$ cat src/rtl/toy_pack.sv
// Shared icache widths plus the data-RAM command bundle used by the data-RAM arbiter.
package toy_pack;

    localparam int ICACHE_INDEX_WIDTH     = 9;
    localparam int ICACHE_DATA_WIDTH      = 64;
    localparam int ICACHE_REQ_TXNID_WIDTH = 4;
    localparam int MSHR_ENTRY_INDEX_WIDTH = 3;

    // Data-RAM address is {way, index}
    localparam int ICACHE_DARB_RAM_ADDR_WIDTH = ICACHE_INDEX_WIDTH + 1;

    typedef struct packed {
        logic                                  wr;
        logic [ICACHE_DARB_RAM_ADDR_WIDTH-1:0] addr;
        logic [ICACHE_DATA_WIDTH-1:0]          wdata;
    } dataram_cmd_t;

    function automatic dataram_cmd_t mk_dataram_cmd(
        input logic                          wr,
        input logic                          way,
        input logic [ICACHE_INDEX_WIDTH-1:0] index,
        input logic [ICACHE_DATA_WIDTH-1:0]  wdata
    );
        dataram_cmd_t c;
        c.wr    = wr;
        c.addr  = {way, index};
        c.wdata = wdata;
        return c;
    endfunction

endpackage

$ cat src/rtl/icache_dataram_arb.sv
// Single-port icache data-RAM arbiter: refill writes beat hit reads, with optional
// read-starvation relief when ICACHE_DARB_STARVE_EN is defined.
module icache_dataram_arb
    import toy_pack::*;
#(
    parameter int STARVE_LIMIT   = 4,
    parameter int RAM_ADDR_WIDTH = ICACHE_INDEX_WIDTH + 1
) (
    input  logic                              clk,
    input  logic                              rst,

    input  logic                              rd_req_vld,
    output logic                              rd_req_rdy,
    input  logic [ICACHE_INDEX_WIDTH-1:0]     rd_req_index,
    input  logic                              rd_req_way,
    input  logic [ICACHE_REQ_TXNID_WIDTH-1:0] rd_req_txnid,

    input  logic                              wr_req_vld,
    output logic                              wr_req_rdy,
    input  logic [ICACHE_INDEX_WIDTH-1:0]     wr_req_index,
    input  logic                              wr_req_way,
    input  logic [ICACHE_DATA_WIDTH-1:0]      wr_req_data,
    input  logic [MSHR_ENTRY_INDEX_WIDTH-1:0] wr_req_entry_idx,

    output logic                              ram_en,
    output logic                              ram_wr,
    output logic [RAM_ADDR_WIDTH-1:0]         ram_addr,
    output logic [ICACHE_DATA_WIDTH-1:0]      ram_wdata,
    input  logic [ICACHE_DATA_WIDTH-1:0]      ram_rdata,

    output logic                              rd_rsp_vld,
    output logic [ICACHE_DATA_WIDTH-1:0]      rd_rsp_data,
    output logic [ICACHE_REQ_TXNID_WIDTH-1:0] rd_rsp_txnid,

    output logic                              wr_done_vld,
    output logic [MSHR_ENTRY_INDEX_WIDTH-1:0] wr_done_entry_idx
);

    if (STARVE_LIMIT < 1 || STARVE_LIMIT > 15) begin : g_bad_limit
        $error("STARVE_LIMIT must be in 1..15");
    end

    logic         starve;
    logic         rd_gnt;
    logic         wr_gnt;
    dataram_cmd_t cmd;

    logic                              rd_rsp_vld_q;
    logic [ICACHE_REQ_TXNID_WIDTH-1:0] rd_rsp_txnid_q;
    logic                              wr_done_vld_q;
    logic [MSHR_ENTRY_INDEX_WIDTH-1:0] wr_done_entry_idx_q;

`ifdef ICACHE_DARB_STARVE_EN
    localparam logic [3:0] LIMIT = 4'(STARVE_LIMIT);

    logic [3:0] starve_cnt_q;
    logic [3:0] starve_cnt_d;

    assign starve = (starve_cnt_q == LIMIT);

    // Counts writes that overtook a waiting read; any read grant or idle read resets it
    always_comb begin
        starve_cnt_d = starve_cnt_q;
        if (rd_gnt || !rd_req_vld) begin
            starve_cnt_d = '0;
        end else if (wr_gnt && !starve) begin
            starve_cnt_d = starve_cnt_q + 4'd1;
        end
    end

    always_ff @(posedge clk or posedge rst) begin
        if (rst) begin
            starve_cnt_q <= '0;
        end else begin
            starve_cnt_q <= starve_cnt_d;
        end
    end
`else
    assign starve = 1'b0;
`endif

    assign rd_req_rdy = !wr_req_vld || starve;
    assign wr_req_rdy = !(starve && rd_req_vld);

    // The two grants are mutually exclusive by construction of the ready terms
    assign rd_gnt = rd_req_vld && rd_req_rdy && !rst;
    assign wr_gnt = wr_req_vld && wr_req_rdy && !rst;

    always_comb begin
        cmd = '0;
        if (wr_gnt) begin
            cmd = mk_dataram_cmd(1'b1, wr_req_way, wr_req_index, wr_req_data);
        end else if (rd_gnt) begin
            cmd = mk_dataram_cmd(1'b0, rd_req_way, rd_req_index, '0);
        end
    end

    assign ram_en    = rd_gnt || wr_gnt;
    assign ram_wr    = cmd.wr;
    assign ram_addr  = RAM_ADDR_WIDTH'(cmd.addr);
    assign ram_wdata = cmd.wdata;

    always_ff @(posedge clk or posedge rst) begin
        if (rst) begin
            rd_rsp_vld_q        <= 1'b0;
            rd_rsp_txnid_q      <= '0;
            wr_done_vld_q       <= 1'b0;
            wr_done_entry_idx_q <= '0;
        end else begin
            rd_rsp_vld_q  <= rd_gnt;
            wr_done_vld_q <= wr_gnt;
            if (rd_gnt) begin
                rd_rsp_txnid_q <= rd_req_txnid;
            end
            if (wr_gnt) begin
                wr_done_entry_idx_q <= wr_req_entry_idx;
            end
        end
    end

    // RAM returns read data one cycle after the command, aligned with rd_rsp_vld
    assign rd_rsp_vld        = rd_rsp_vld_q;
    assign rd_rsp_data       = ram_rdata;
    assign rd_rsp_txnid      = rd_rsp_txnid_q;
    assign wr_done_vld       = wr_done_vld_q;
    assign wr_done_entry_idx = wr_done_entry_idx_q;

endmodule

$ cat config.mk
export PLATFORM = ihp-sg13g2
export DESIGN_NAME = icache_dataram_arb
export DESIGN_NICKNAME = d
export VERILOG_FILES = /design/src/rtl/toy_pack.sv /design/src/rtl/icache_dataram_arb.sv
export SDC_FILE = /design/constraint.sdc
export NUM_CORES = 1
export LEC_CHECK = 0
export ABC_AREA = 1
export BUFFER_PORTS_ARGS = -buffer_cell sg13g2_buf_2
export CAP_MARGIN = 20
export CORE_MARGIN = 20
export CORE_UTILIZATION = 24
export CTS_CLUSTER_SIZE = 8
export DETAILED_ROUTE_END_ITERATION = 12
export MAX_ROUTING_LAYER = Metal4
export PLACE_DENSITY_LB_ADDON = 0.3
export SYNTH_ARGS = -nofsm -noshare
export SYNTH_HDL_FRONTEND = slang
export SYNTH_SLANG_ARGS = --single-unit
$ cat constraint.sdc
create_clock -name clk -period 1 [get_ports clk]
set_input_delay 0.3 -clock clk [delete_from_list [all_inputs] [get_ports clk]]
set_output_delay 0.3 -clock clk [all_outputs]
set_load 0.1 [all_outputs]
==> summary.md, run 1 <==
| Metric | Value |
|---|---|
| Status | `finished, violations left` |
| First-pass GRT wire length | `around 17000 um` |
| CP Launch Type | `input pin` |
| Overflow after GRT | `0` |
| Largest net degree at the start of global routing | `9` |
| Routability cong. | `~0.84` |
| N_diodes | `0` |
| Failing checks | `negative setup slack` |
| Syn nets | `approximately 370` |
| Placed inst area | `between 0.006 and 0.007 mm2` |
| Final Cycle Share | `1.28` |
| DR vias | `about 1700` |
| Worst skew pair latency | `0.16 ns` |
| Drc violations | `0` |
| Minimum clock period after layout | `1.28 ns` |
| Detailed Place HPWL | `~11000 um` |
| Slew @ Worst Pin | `~0.22 ns` |
| Longest Clk Path Bufs | `2` |
| Largest cells by area after synthesis | `nor2b_1 (25%), buf_1 (21%), dfrbpq_1 (19%), nand2_1 (10%), buf_8 (8.3%)` |
| Synth top area share | `0.254` |
| Max-fanout violation count | `0` |
| Fin area | `a little over 0.007 mm2` |
| Worst min path class | `input pin to flip-flop` |
| Slew Limit Fails | `0` |
| CP max FO | `8` |
| P_leak | `approximately 280 nW` |
| Drt total wl | `~12000 um` |
| Vias in the first global route | `between 1500 and 2000` |
| Routed len/inst | `32.6 um` |
| Power Density | `approximately 340 mW/mm2` |
| # IOs | `between 300 and 400` |
| DRT Pass-1 Iters | `4` |
| Clock transition at path regs | `about 0.040 ns` |
| Sw Pwr | `0.959 mW` |
| WHS | `~0.29 ns` |
| Clock Skew | `0 ns` |
| CTS tree | `done` |
| Final worst slack | `-0.279 ns` |
| Relative slew margins | `0.912` |
| RSZ-0062 raised after global routing | `yes` |
| CTS HTree Levels | `1` |
| Max rail drop VDD | `about 4.4 mV` |
| Root Driver | `buf_4` |
| Area Overhead vs Synth | `209%` |
| Row count | `25` |
| Drt initial violations | `46` |
| Starting Density | `0.249` |
| Synthesis-stage register bit count | `9` |
| CP Data Arrival Time | `0.98 ns` |
| Register area share after synthesis | `0.193` |
| Share of layout cells above drive strength 1 | `0.846` |
| Distinct cells, synth | `17` |
| Die height | `around 140 um` |
| Number of buffers created by CTS | `3` |
| # Max-Cap Violations | `0` |
| Clk pwr share | `0.080` |
| Core area | `a little over 0.009 mm2` |
| Leading cell type in the layout, fill and taps excluded | `buf_2` |
| Die width | `around 140 um` |
| Post-route ant nets | `0` |
| Final Net Count | `516` |
| Final hold violation count | `0` |
| Crit end category | `primary output` |
| Syn Inst Count | `~210` |
| GRT Total Usage | `0.115` |
| Finish-stage setup viols | `76` |
| Synthesized cell area | `between 0.002 and 0.0025 mm2` |
| Sw Share | `0.397` |
| Top_reg_cell synth | `dfrbpq_1` |
| Synthesis warning total | `1` |
| Die Footprint | `roughly 0.019 mm2` |
| Seq pwr share | `0.228` |
| Critical Path RT | `roughly 0.70 ns` |
| Avg Inst Size Synth | `10.9 um2` |
| Num Clock Sinks | `9` |
| Critical path type | `input pin to primary output` |
| TNS Setup | `-18.02 ns` |
| Internal | `approximately 1.5 mW` |
| IO Port Bufs | `180` |
| Synth area leader | `nor2b_1` |
| Vias per Instance | `about 4.7` |
| Peak Freq | `0.782 GHz` |
| Gate power share | `0.693` |
| Dpl ws | `-0.719 ns` |
| Most frequent cells in the layout | `buf_2 (106), buf_16 (82), nor2b_2 (64)` |
| Tap cells | `0` |
| Initial antenna violation count | `0` |
[what timing repair did]
action | in CTS | in global routing
pin swaps | 2 | 3
setup buffers | 8 | 3
hold buffers | 0 | 0
hold endpoints to repair | 0 | 0
setup endpoints to repair | 76 | 76
resized for setup | 29 | 2
cloned | 0 | 0
[power by group through the flow]
stage	clock (mW)	combinational, mW	sequential, mW
4_1_cts	0.197	1.68	0.550
6_report	0.192	1.67	0.550
3_5_place_dp	0	1.60	0.555
3_3_place_gp	0	1.59	0.553
5_1_grt	0.210	1.72	0.553
2_1_floorplan	0	1.23	0.703
[synth_stat cells (2+ instances only)]
library cell,number
nand2_2,10
nor2b_1,64
buf_16,2
dfrbpq_1,9
buf_8,8
buf_1,65
nand2_1,32
nand3_1,5
inv_1,4
o21ai_1,3
[logic make-up after synthesis]
logic type      Yosys count  synth area share
simple gates            113             0.434
compound gates            4            0.0159
flops                     9             0.193
buf+inv                  82             0.354
other cells               1           0.00318
[worst max-delay path: stages]
cell	delay [ns]
buf_16	0.06
inv_16	0.02
nand2_2	0.07
buf_16	0.10
buf_16	0.07
buf_16	0.07
buf_16	0.08
nor2b_2	0.09
buf_16	0.11
[cell type report]
cell class                      instances  area, um2
Clock buffer                            3       43.5
Inverter                                7       92.5
Fill cell                             328       2100
Tie cell                                1       7.26
Sequential cell                         9        441
Multi-Input combinational cell        117       1310
Clock inverter                          1       5.44
Timing Repair Buffer                  218       5160
[registers in the layout (all words and copies together) (netlist names)]
register and cells:
rd_rsp_txnid 4, rd_rsp_vld 1, wr_done_entry_idx 3, wr_done_vld 1
[stage by stage]
step / util / instances / total power [mW]
final: 0.770 / 356 / 2.41
after global routing: 0.770 / 356 / 2.48
after CTS: 0.767 / 354 / 2.42
after detailed placement: 0.722 / 342 / 2.16
after global placement: 0.721 / 340 / 2.14
after floorplan: - / 209 / 1.93
[layer usage]
layer   GRT usage  wire length [um]  up-vias  share of wire
Metal1          -                 -      866              -
Metal2      0.201              6280      775           0.54
Metal3      0.131              5090       32           0.44
Metal4    0.00589               229        0          0.020
Metal5          -                 0        -              0
[worst paths after layout]
kind                                                  startpoint                          endpoint  slack (ns)  cells after the start
min in group asynchronous                                    rst       rd_rsp_txnid[1]$_DFFE_PP0P_        0.50                      3
worst min-delay path                                  wr_req_vld              rd_rsp_vld$_DFF_PP0_        0.29                      2
worst max-delay path                                         rst                      ram_wdata[4]       -0.28                      9
max in group asynchronous                                    rst  wr_done_entry_idx[0]$_DFFE_PP0P_        0.30                      4
worst min register to register       rd_rsp_txnid[2]$_DFFE_PP0P_       rd_rsp_txnid[2]$_DFFE_PP0P_        0.29                      2
worst max register to register  wr_done_entry_idx[0]$_DFFE_PP0P_  wr_done_entry_idx[0]$_DFFE_PP0P_        0.58                      2
Power figures use the tool's default switching activity.
==> inputs of run 2 (changes only) <==
MAX_ROUTING_LAYER = unset   (was Metal4)
==> summary.md, run 2 (synthesized netlist as in run 1, its figures left out) <==
| Metric | Value |
|---|---|
| N_diodes | `0 (unchanged)` |
| Largest net degree at the start of global routing | `9 (unchanged)` |
| RSZ-0062 raised after global routing | `yes (unchanged)` |
| IO Port Bufs | `180 (unchanged)` |
| Crit end category | `primary output (unchanged)` |
| Max-fanout violation count | `0 (unchanged)` |
| Max FFs per register | `4 (unchanged)` |
| FF-to-FF Start | `wr_done_entry_idx[0]$_DFFE_PP0P_ (unchanged)` |
| Seq pwr share | `0.228 (about the same)` |
| Final worst slack | `-0.279 ns (about the same)` |
| Starting Density | `0.249 (unchanged)` |
| Slowest-stage cell, CP | `buf_16 (unchanged)` |
| CP dominant cell by count | `buf_16 (unchanged)` |
| Peak Freq | `0.782 GHz (about the same)` |
| Slew Limit Fails | `0 (unchanged)` |
| Levels on crit path | `9 (unchanged)` |
| DR vias | `1664 (was 1673)` |
| P_leak | `283 nW (was 284 nW)` |
| Final hold violation count | `0 (unchanged)` |
| TNS Setup | `-18.15 ns (was -18.02 ns)` |
| Post-Place Cells | `342 (unchanged)` |
| Clock transition at path regs | `0.04 ns (about the same)` |
| Leading cell type in the layout, fill and taps excluded | `buf_2 (unchanged)` |
| Vias per Instance | `4.67 (was 4.70)` |
| Minimum clock period after layout | `1.28 ns (about the same)` |
| Final Cycle Share | `1.28 (about the same)` |
| Max rail drop VDD | `4.40 mV (about the same)` |
| Failing checks | `negative setup slack (unchanged)` |
| Internal | `1.45 mW (about the same)` |
| CP Launch Type | `input pin (unchanged)` |
| Critical Path RT | `0.70 ns (about the same)` |
| Highest metal used | `Metal5 (was Metal4)` |
| Status | `finished, violations left (unchanged)` |
| Root Driver | `buf_4 (unchanged)` |
| Worst skew pair latency | `0.17 ns (was 0.16 ns)` |
| Most frequent cells in the layout | `buf_2 (106), buf_16 (82), nor2b_2 (64) (unchanged)` |
| Routability cong. | `0.663 (was 0.838)` |
| Crit path launch | `rst (unchanged)` |
| Final Non-Filler Cells | `356 (unchanged)` |
| Tot Pwr | `2.42 mW (was 2.41 mW)` |
| Share of layout cells above drive strength 1 | `0.848 (was 0.846)` |
| Tap cells | `0 (unchanged)` |
| CTS tree | `done (unchanged)` |
| Drt initial violations | `52 (was 46)` |
| Vias in the first global route | `1909 (was 1938)` |
| Bufs and invs on worst path | `7 (unchanged)` |
| Sw Pwr | `0.962 mW (was 0.959 mW)` |
| Setup slack, reg-to-reg | `0.58 ns (about the same)` |
| Crit path largest cell delay | `0.11 ns (about the same)` |
| Overflow after GRT | `0 (unchanged)` |
| Critical path type | `input pin to primary output (unchanged)` |
| Worst path cell trace | `buf_16 -> inv_16 -> nand2_2 -> buf_16 -> buf_16 -> buf_16 -> buf_16 -> nor2b_2 -> buf_16 (unchanged)` |
| GRT Total Usage | `0.0823 (was 0.115)` |
| Crit path max-delay family | `buffers and inverters (unchanged)` |
| Fill cell count | `328 (unchanged)` |
| Die width | `138 um (unchanged)` |
| Crit Reg-Reg Endpoint | `wr_done_entry_idx[0]$_DFFE_PP0P_ (unchanged)` |
| Wl on Metal2 | `6300 um (was 6280 um)` |
| Die height | `138 um (unchanged)` |
| Row count | `25 (unchanged)` |
| R2R depth | `2 (unchanged)` |
| # Max-Cap Violations | `0 (unchanged)` |
| Detailed Place HPWL | `10700 um (unchanged)` |
| Worst min path class | `input pin to flip-flop (unchanged)` |
| Metal4 Routed Length | `278 um (was 229 um)` |
| Initial antenna violation count | `0 (unchanged)` |
| Gate power share | `0.692 (was 0.693)` |
| Number of buffers created by CTS | `3 (unchanged)` |
| Clk pwr share | `0.080 (about the same)` |
| Power Density | `342 mW/mm2 (about the same)` |
| DRT Pass-1 Iters | `4 (unchanged)` |
| Core area | `0.00916 mm2 (unchanged)` |
| Finish-stage setup viols | `76 (unchanged)` |
| CTS HTree Levels | `1 (unchanged)` |
| CP Data Arrival Time | `0.98 ns (about the same)` |
| WL Metal3 | `5080 um (was 5090 um)` |
| Final Net Count | `516 (unchanged)` |
| Register area | `441 um2 (unchanged)` |
| Drt total wl | `11700 um (was 11600 um)` |
| Longest Clk Path Bufs | `2 (unchanged)` |
| Routed len/inst | `32.7 um (was 32.6 um)` |
| Clock Skew | `0 ns (unchanged)` |
| First-pass GRT wire length | `16600 um (about the same)` |
| Multi-input gate area | `0.00132 mm2 (was 0.00131 mm2)` |
| Num Clock Sinks | `9 (unchanged)` |
| Die Footprint | `0.0189 mm2 (unchanged)` |
| Crit path to | `ram_wdata[4] (unchanged)` |
| Relative slew margins | `0.912 (about the same)` |
| Sw Share | `0.398 (was 0.397)` |
| Area Overhead vs Synth | `209% (about the same)` |
| # IOs | `310 (unchanged)` |
| Slew @ Worst Pin | `0.221 ns (about the same)` |
| Drc violations | `0 (unchanged)` |
| Post-route ant nets | `0 (unchanged)` |
| CP max FO | `8 (unchanged)` |
-- run 2: worst reg2reg max path, stage by stage, from the launching register on --
cell and delay [ns]:
dfrbpq_1 0.18, nand2_1 0.06, o21ai_1 0.05
-- run 2: worst min-delay path by stage --
stage / start / to / slack [ns] / cells past startpoint
after floorplan: rd_req_txnid[0] / rd_rsp_txnid[0]$_DFFE_PP0P_ / 0.41 / 2
after global placement: rd_rsp_txnid[0]$_DFFE_PP0P_ / rd_rsp_txnid[0]$_DFFE_PP0P_ / 0.28 / 2
after detailed placement: rd_rsp_txnid[2]$_DFFE_PP0P_ / rd_rsp_txnid[2]$_DFFE_PP0P_ / 0.28 / 2
after CTS: wr_req_vld / rd_rsp_vld$_DFF_PP0_ / 0.28 / 2
after global routing: wr_req_vld / rd_rsp_vld$_DFF_PP0_ / 0.29 / 2
final: wr_req_vld / rd_rsp_vld$_DFF_PP0_ / 0.28 / 2
-- run 2: routing by layer --
layer   up-vias  GRT usage
Metal5        -          0
Metal1      866          -
Metal2      752      0.202
Metal3       44      0.131
Metal4        2    0.00515
-- run 2: what timing repair did --
action                                  CTS  global route
endpoints found under the setup margin   76            76
setup buffers                             8             3
hold buffers                              0             0
resized for setup                        29             3
pin swaps                                 2             3
-- run 2: power by group through the flow --
stage	combinational, mW	sequential, mW	clock (mW)
after global routing	1.72	0.553	0.210
final	1.67	0.550	0.193
after CTS	1.68	0.550	0.197
after global placement	1.59	0.553	0
after floorplan	1.23	0.703	0
after detailed placement	1.60	0.555	0
-- run 2: layout make-up --
class,count,share of cell area
clock inverter,1,0.000771
multi-input combinational,117,0.186
sequential,9,0.0624
tie,1,0.00103
clock buffer,3,0.00617
timing repair buffer,218,0.730
inverter,7,0.0131
-- run 2: metrics by stage --
step                      hold WS [ns]  utilization  setup slack [ns]  cell area [um2]
after floorplan                  0.407            -            -0.209             2750
after global placement           0.278        0.721            -0.307             6600
after detailed placement         0.280        0.722            -0.719             6620
after CTS                        0.283        0.767            -0.293             7030
after global routing             0.285        0.771            -0.317             7060
final                            0.285        0.771            -0.279             7060
==> inputs of run 3 (changes only) <==
CORE_UTILIZATION = 27   (was 24)
clock period = 1.27 ns   (was 1 ns; I/O delays follow)
==> summary.md, run 3 (synthesized netlist as in run 1, its figures left out) <==
| Metric | Value |
|---|---|
| Status | `finished, violations left (unchanged)` |
| Failing checks | `negative setup slack (unchanged)` |
| CP dominant cell by count | `buf_2 (was buf_16)` |
| P_leak | `215 nW (was 283 nW)` |
| CP max FO | `3 (was 8)` |
| Wl on Metal2 | `8550 um (was 6300 um)` |
| Drt initial violations | `116 (was 52)` |
| Post-route ant nets | `0 (unchanged)` |
| Drc violations | `0 (unchanged)` |
| Overflow after GRT | `0 (unchanged)` |
| Tot Pwr | `1.95 mW (was 2.42 mW)` |
| Die height | `132 um (was 138 um)` |
| Vias per Instance | `5.08 (was 4.67)` |
| Metal4 Routed Length | `141 um (was 278 um)` |
| Max FFs per register | `4 (unchanged)` |
| Clock transition at path regs | `0.04 ns (about the same)` |
| Slew Limit Fails | `0 (unchanged)` |
| Critical Path RT | `0.89 ns (was 0.70 ns)` |
| Worst min path class | `flip-flop to flip-flop (was input pin to flip-flop)` |
| Minimum clock period after layout | `1.42 ns` |
| Peak Freq | `around 0.7 GHz` |
| Highest metal used | `Metal4 (was Metal5)` |
| Max-fanout violation count | `0 (unchanged)` |
| DR vias | `1778 (was 1664)` |
| Routed len/inst | `39.3 um (was 32.7 um)` |
| CTS HTree Levels | `1 (unchanged)` |
| Root Driver | `buf_4 (unchanged)` |
| RSZ-0062 raised after global routing | `yes (unchanged)` |
| Finish-stage setup viols | `75 (was 76)` |
| Tap cells | `0 (unchanged)` |
| Detailed Place HPWL | `11800 um (was 10700 um)` |
| Max rail drop VDD | `2.30 mV (was 4.40 mV)` |
| CTS tree | `done (unchanged)` |
| Crit path largest cell delay | `0.16 ns (was 0.11 ns)` |
| Starting Density | `0.287 (was 0.249)` |
| Placed inst area | `0.00663 mm2 (was 0.00662 mm2)` |
| Hold-fix buffers at CTS | `0 (unchanged)` |
| IO Port Bufs | `180 (unchanged)` |
| Final worst slack | `-0.154 ns (was -0.279 ns)` |
| FF-to-FF Start | `wr_done_entry_idx[2]$_DFFE_PP0P_ (was wr_done_entry_idx[0]$_DFFE_PP0P_)` |
| DRT Pass-1 Iters | `4 (unchanged)` |
| Most frequent cells in the layout | `buf_2 (105), buf_16 (87), nor2b_2 (64) (was buf_2 (106), buf_16 (82), nor2b_2 (64))` |
| Slew @ Worst Pin | `0.231 ns (was 0.221 ns)` |
| Crit end category | `primary output (unchanged)` |
| Initial antenna violation count | `0 (unchanged)` |
| N_diodes | `0 (unchanged)` |
| Relative slew margins | `0.908 (was 0.912)` |
| Routability cong. | `0.638 (was 0.663)` |
| Area Overhead vs Synth | `214% (was 209%)` |
| Worst path cell trace | `buf_2 -> inv_1 -> nor3_2 -> buf_2 -> buf_2 -> nand2_2 -> nand2_2 -> buf_16 (was buf_16 -> inv_16 -> nand2_2 -> buf_16 -> buf_16 -> buf_16 -> buf_16 -> nor2b_2 -> buf_16)` |
| # IOs | `310 (unchanged)` |
| Power Density | `271 mW/mm2 (was 342 mW/mm2)` |
| WL Metal3 | `5070 um (was 5080 um)` |
| Num Clock Sinks | `9 (unchanged)` |
| GRT Total Usage | `0.102 (was 0.0823)` |
| # Max-Cap Violations | `0 (unchanged)` |
| Final Cycle Share | `1.12` |
| Largest net degree at the start of global routing | `9 (unchanged)` |
| Vias in the first global route | `1800 (was 1909)` |
| Crit path launch | `rd_req_vld (was rst)` |
| Longest Clk Path Bufs | `2 (unchanged)` |
| Final Net Count | `510 (was 516)` |
| Worst skew pair latency | `0.17 ns (about the same)` |
| Critical path type | `input pin to primary output (unchanged)` |
| Number of buffers created by CTS | `3 (unchanged)` |
| Final hold violation count | `0 (unchanged)` |
| CP Data Arrival Time | `1.04 ns (was 0.98 ns)` |
| Die width | `132 um (was 138 um)` |
| First-pass GRT wire length | `18100 um (was 16600 um)` |
| Clock Skew | `0 ns (unchanged)` |
| Slowest-stage cell, CP | `nor3_2 (was buf_16)` |
| Die Footprint | `0.0174 mm2 (was 0.0189 mm2)` |
| Row count | `23 (was 25)` |
| Fin area | `0.00718 mm2 (was 0.00706 mm2)` |
| Hold Startpoint | `rd_rsp_txnid[0]$_DFFE_PP0P_ (was wr_req_vld)` |
| Leading cell type in the layout, fill and taps excluded | `buf_2 (unchanged)` |
| Drt total wl | `13800 um (was 11700 um)` |
| CP Launch Type | `input pin (unchanged)` |
| Core area | `0.00797 mm2 (was 0.00916 mm2)` |
| Share of layout cells above drive strength 1 | `0.877 (was 0.848)` |
run 3: changes by cell type in the layout (fill, tap and decap cells not counted), sizes merged:
cell	change
buf	-6
run 3: per-layer routing:
| metal | global-route usage | vias to the layer above |
|---|---|---|
| Metal5 | 0 | - |
| Metal4 | 0.00189 | 0 |
| Metal3 | 0.133 | 44 |
| Metal2 | 0.296 | 886 |
| Metal1 | - | 848 |
run 3: final timing paths:
kind | depth (start not counted) | end | slack (ns)
setup / recovery | 8 | ram_addr[9] | -0.15
hold / removal | 2 | rd_rsp_txnid[0]$_DFFE_PP0P_ | 0.29
setup reg to reg | 2 | wr_done_entry_idx[2]$_DFFE_PP0P_ | 0.84
hold reg to reg | 2 | rd_rsp_txnid[0]$_DFFE_PP0P_ | 0.29
max in group asynchronous | 4 | wr_done_entry_idx[2]$_DFFE_PP0P_ | 0.47
min in group asynchronous | 3 | rd_rsp_txnid[1]$_DFFE_PP0P_ | 0.59
run 3: worst max-delay path, delay by kind of cell:
family / cells / cell delay, ns
simple gates: 3 / 0.26
buf+inv: 5 / 0.39
run 3: metrics by stage:
stage          worst slack [ns]   util  setup TNS, ns  hold WS (ns)  std cells
6_report                 -0.154  0.900          -8.40         0.290        350
5_1_grt                  -0.202  0.900         -11.29         0.306        350
4_1_cts                  -0.153  0.888          -9.45         0.291        350
3_5_place_dp             -0.206  0.832         -12.22         0.279        343
3_3_place_gp             -0.175  0.832         -11.26         0.276        343
2_1_floorplan           -0.0994      -          -6.63         0.488        209
run 3: where the power goes:
| group | switching, mW | internal [mW] |
|---|---|---|
| Clock | 0.0680 | 0.0890 |
| Combinational | 0.707 | 0.650 |
| Sequential | 0.0103 | 0.423 |
run 3: layout make-up:
type                    count  area (um2)
inverters                   7        85.3
multi-input cells         117        1340
clock inverters             1        5.44
tie cells                   1        7.26
fillers                   186         795
flip-flops and latches      9         441
clock buffers               3        43.5
repair buffers            212        5260
run 3: what timing repair did:
| item | in CTS | in global routing |
|---|---|---|
| gates resized for setup | 32 | 13 |
| setup buffers | 3 | 0 |
| pin swaps | 3 | 8 |
| endpoints found under the setup margin | 75 | 75 |
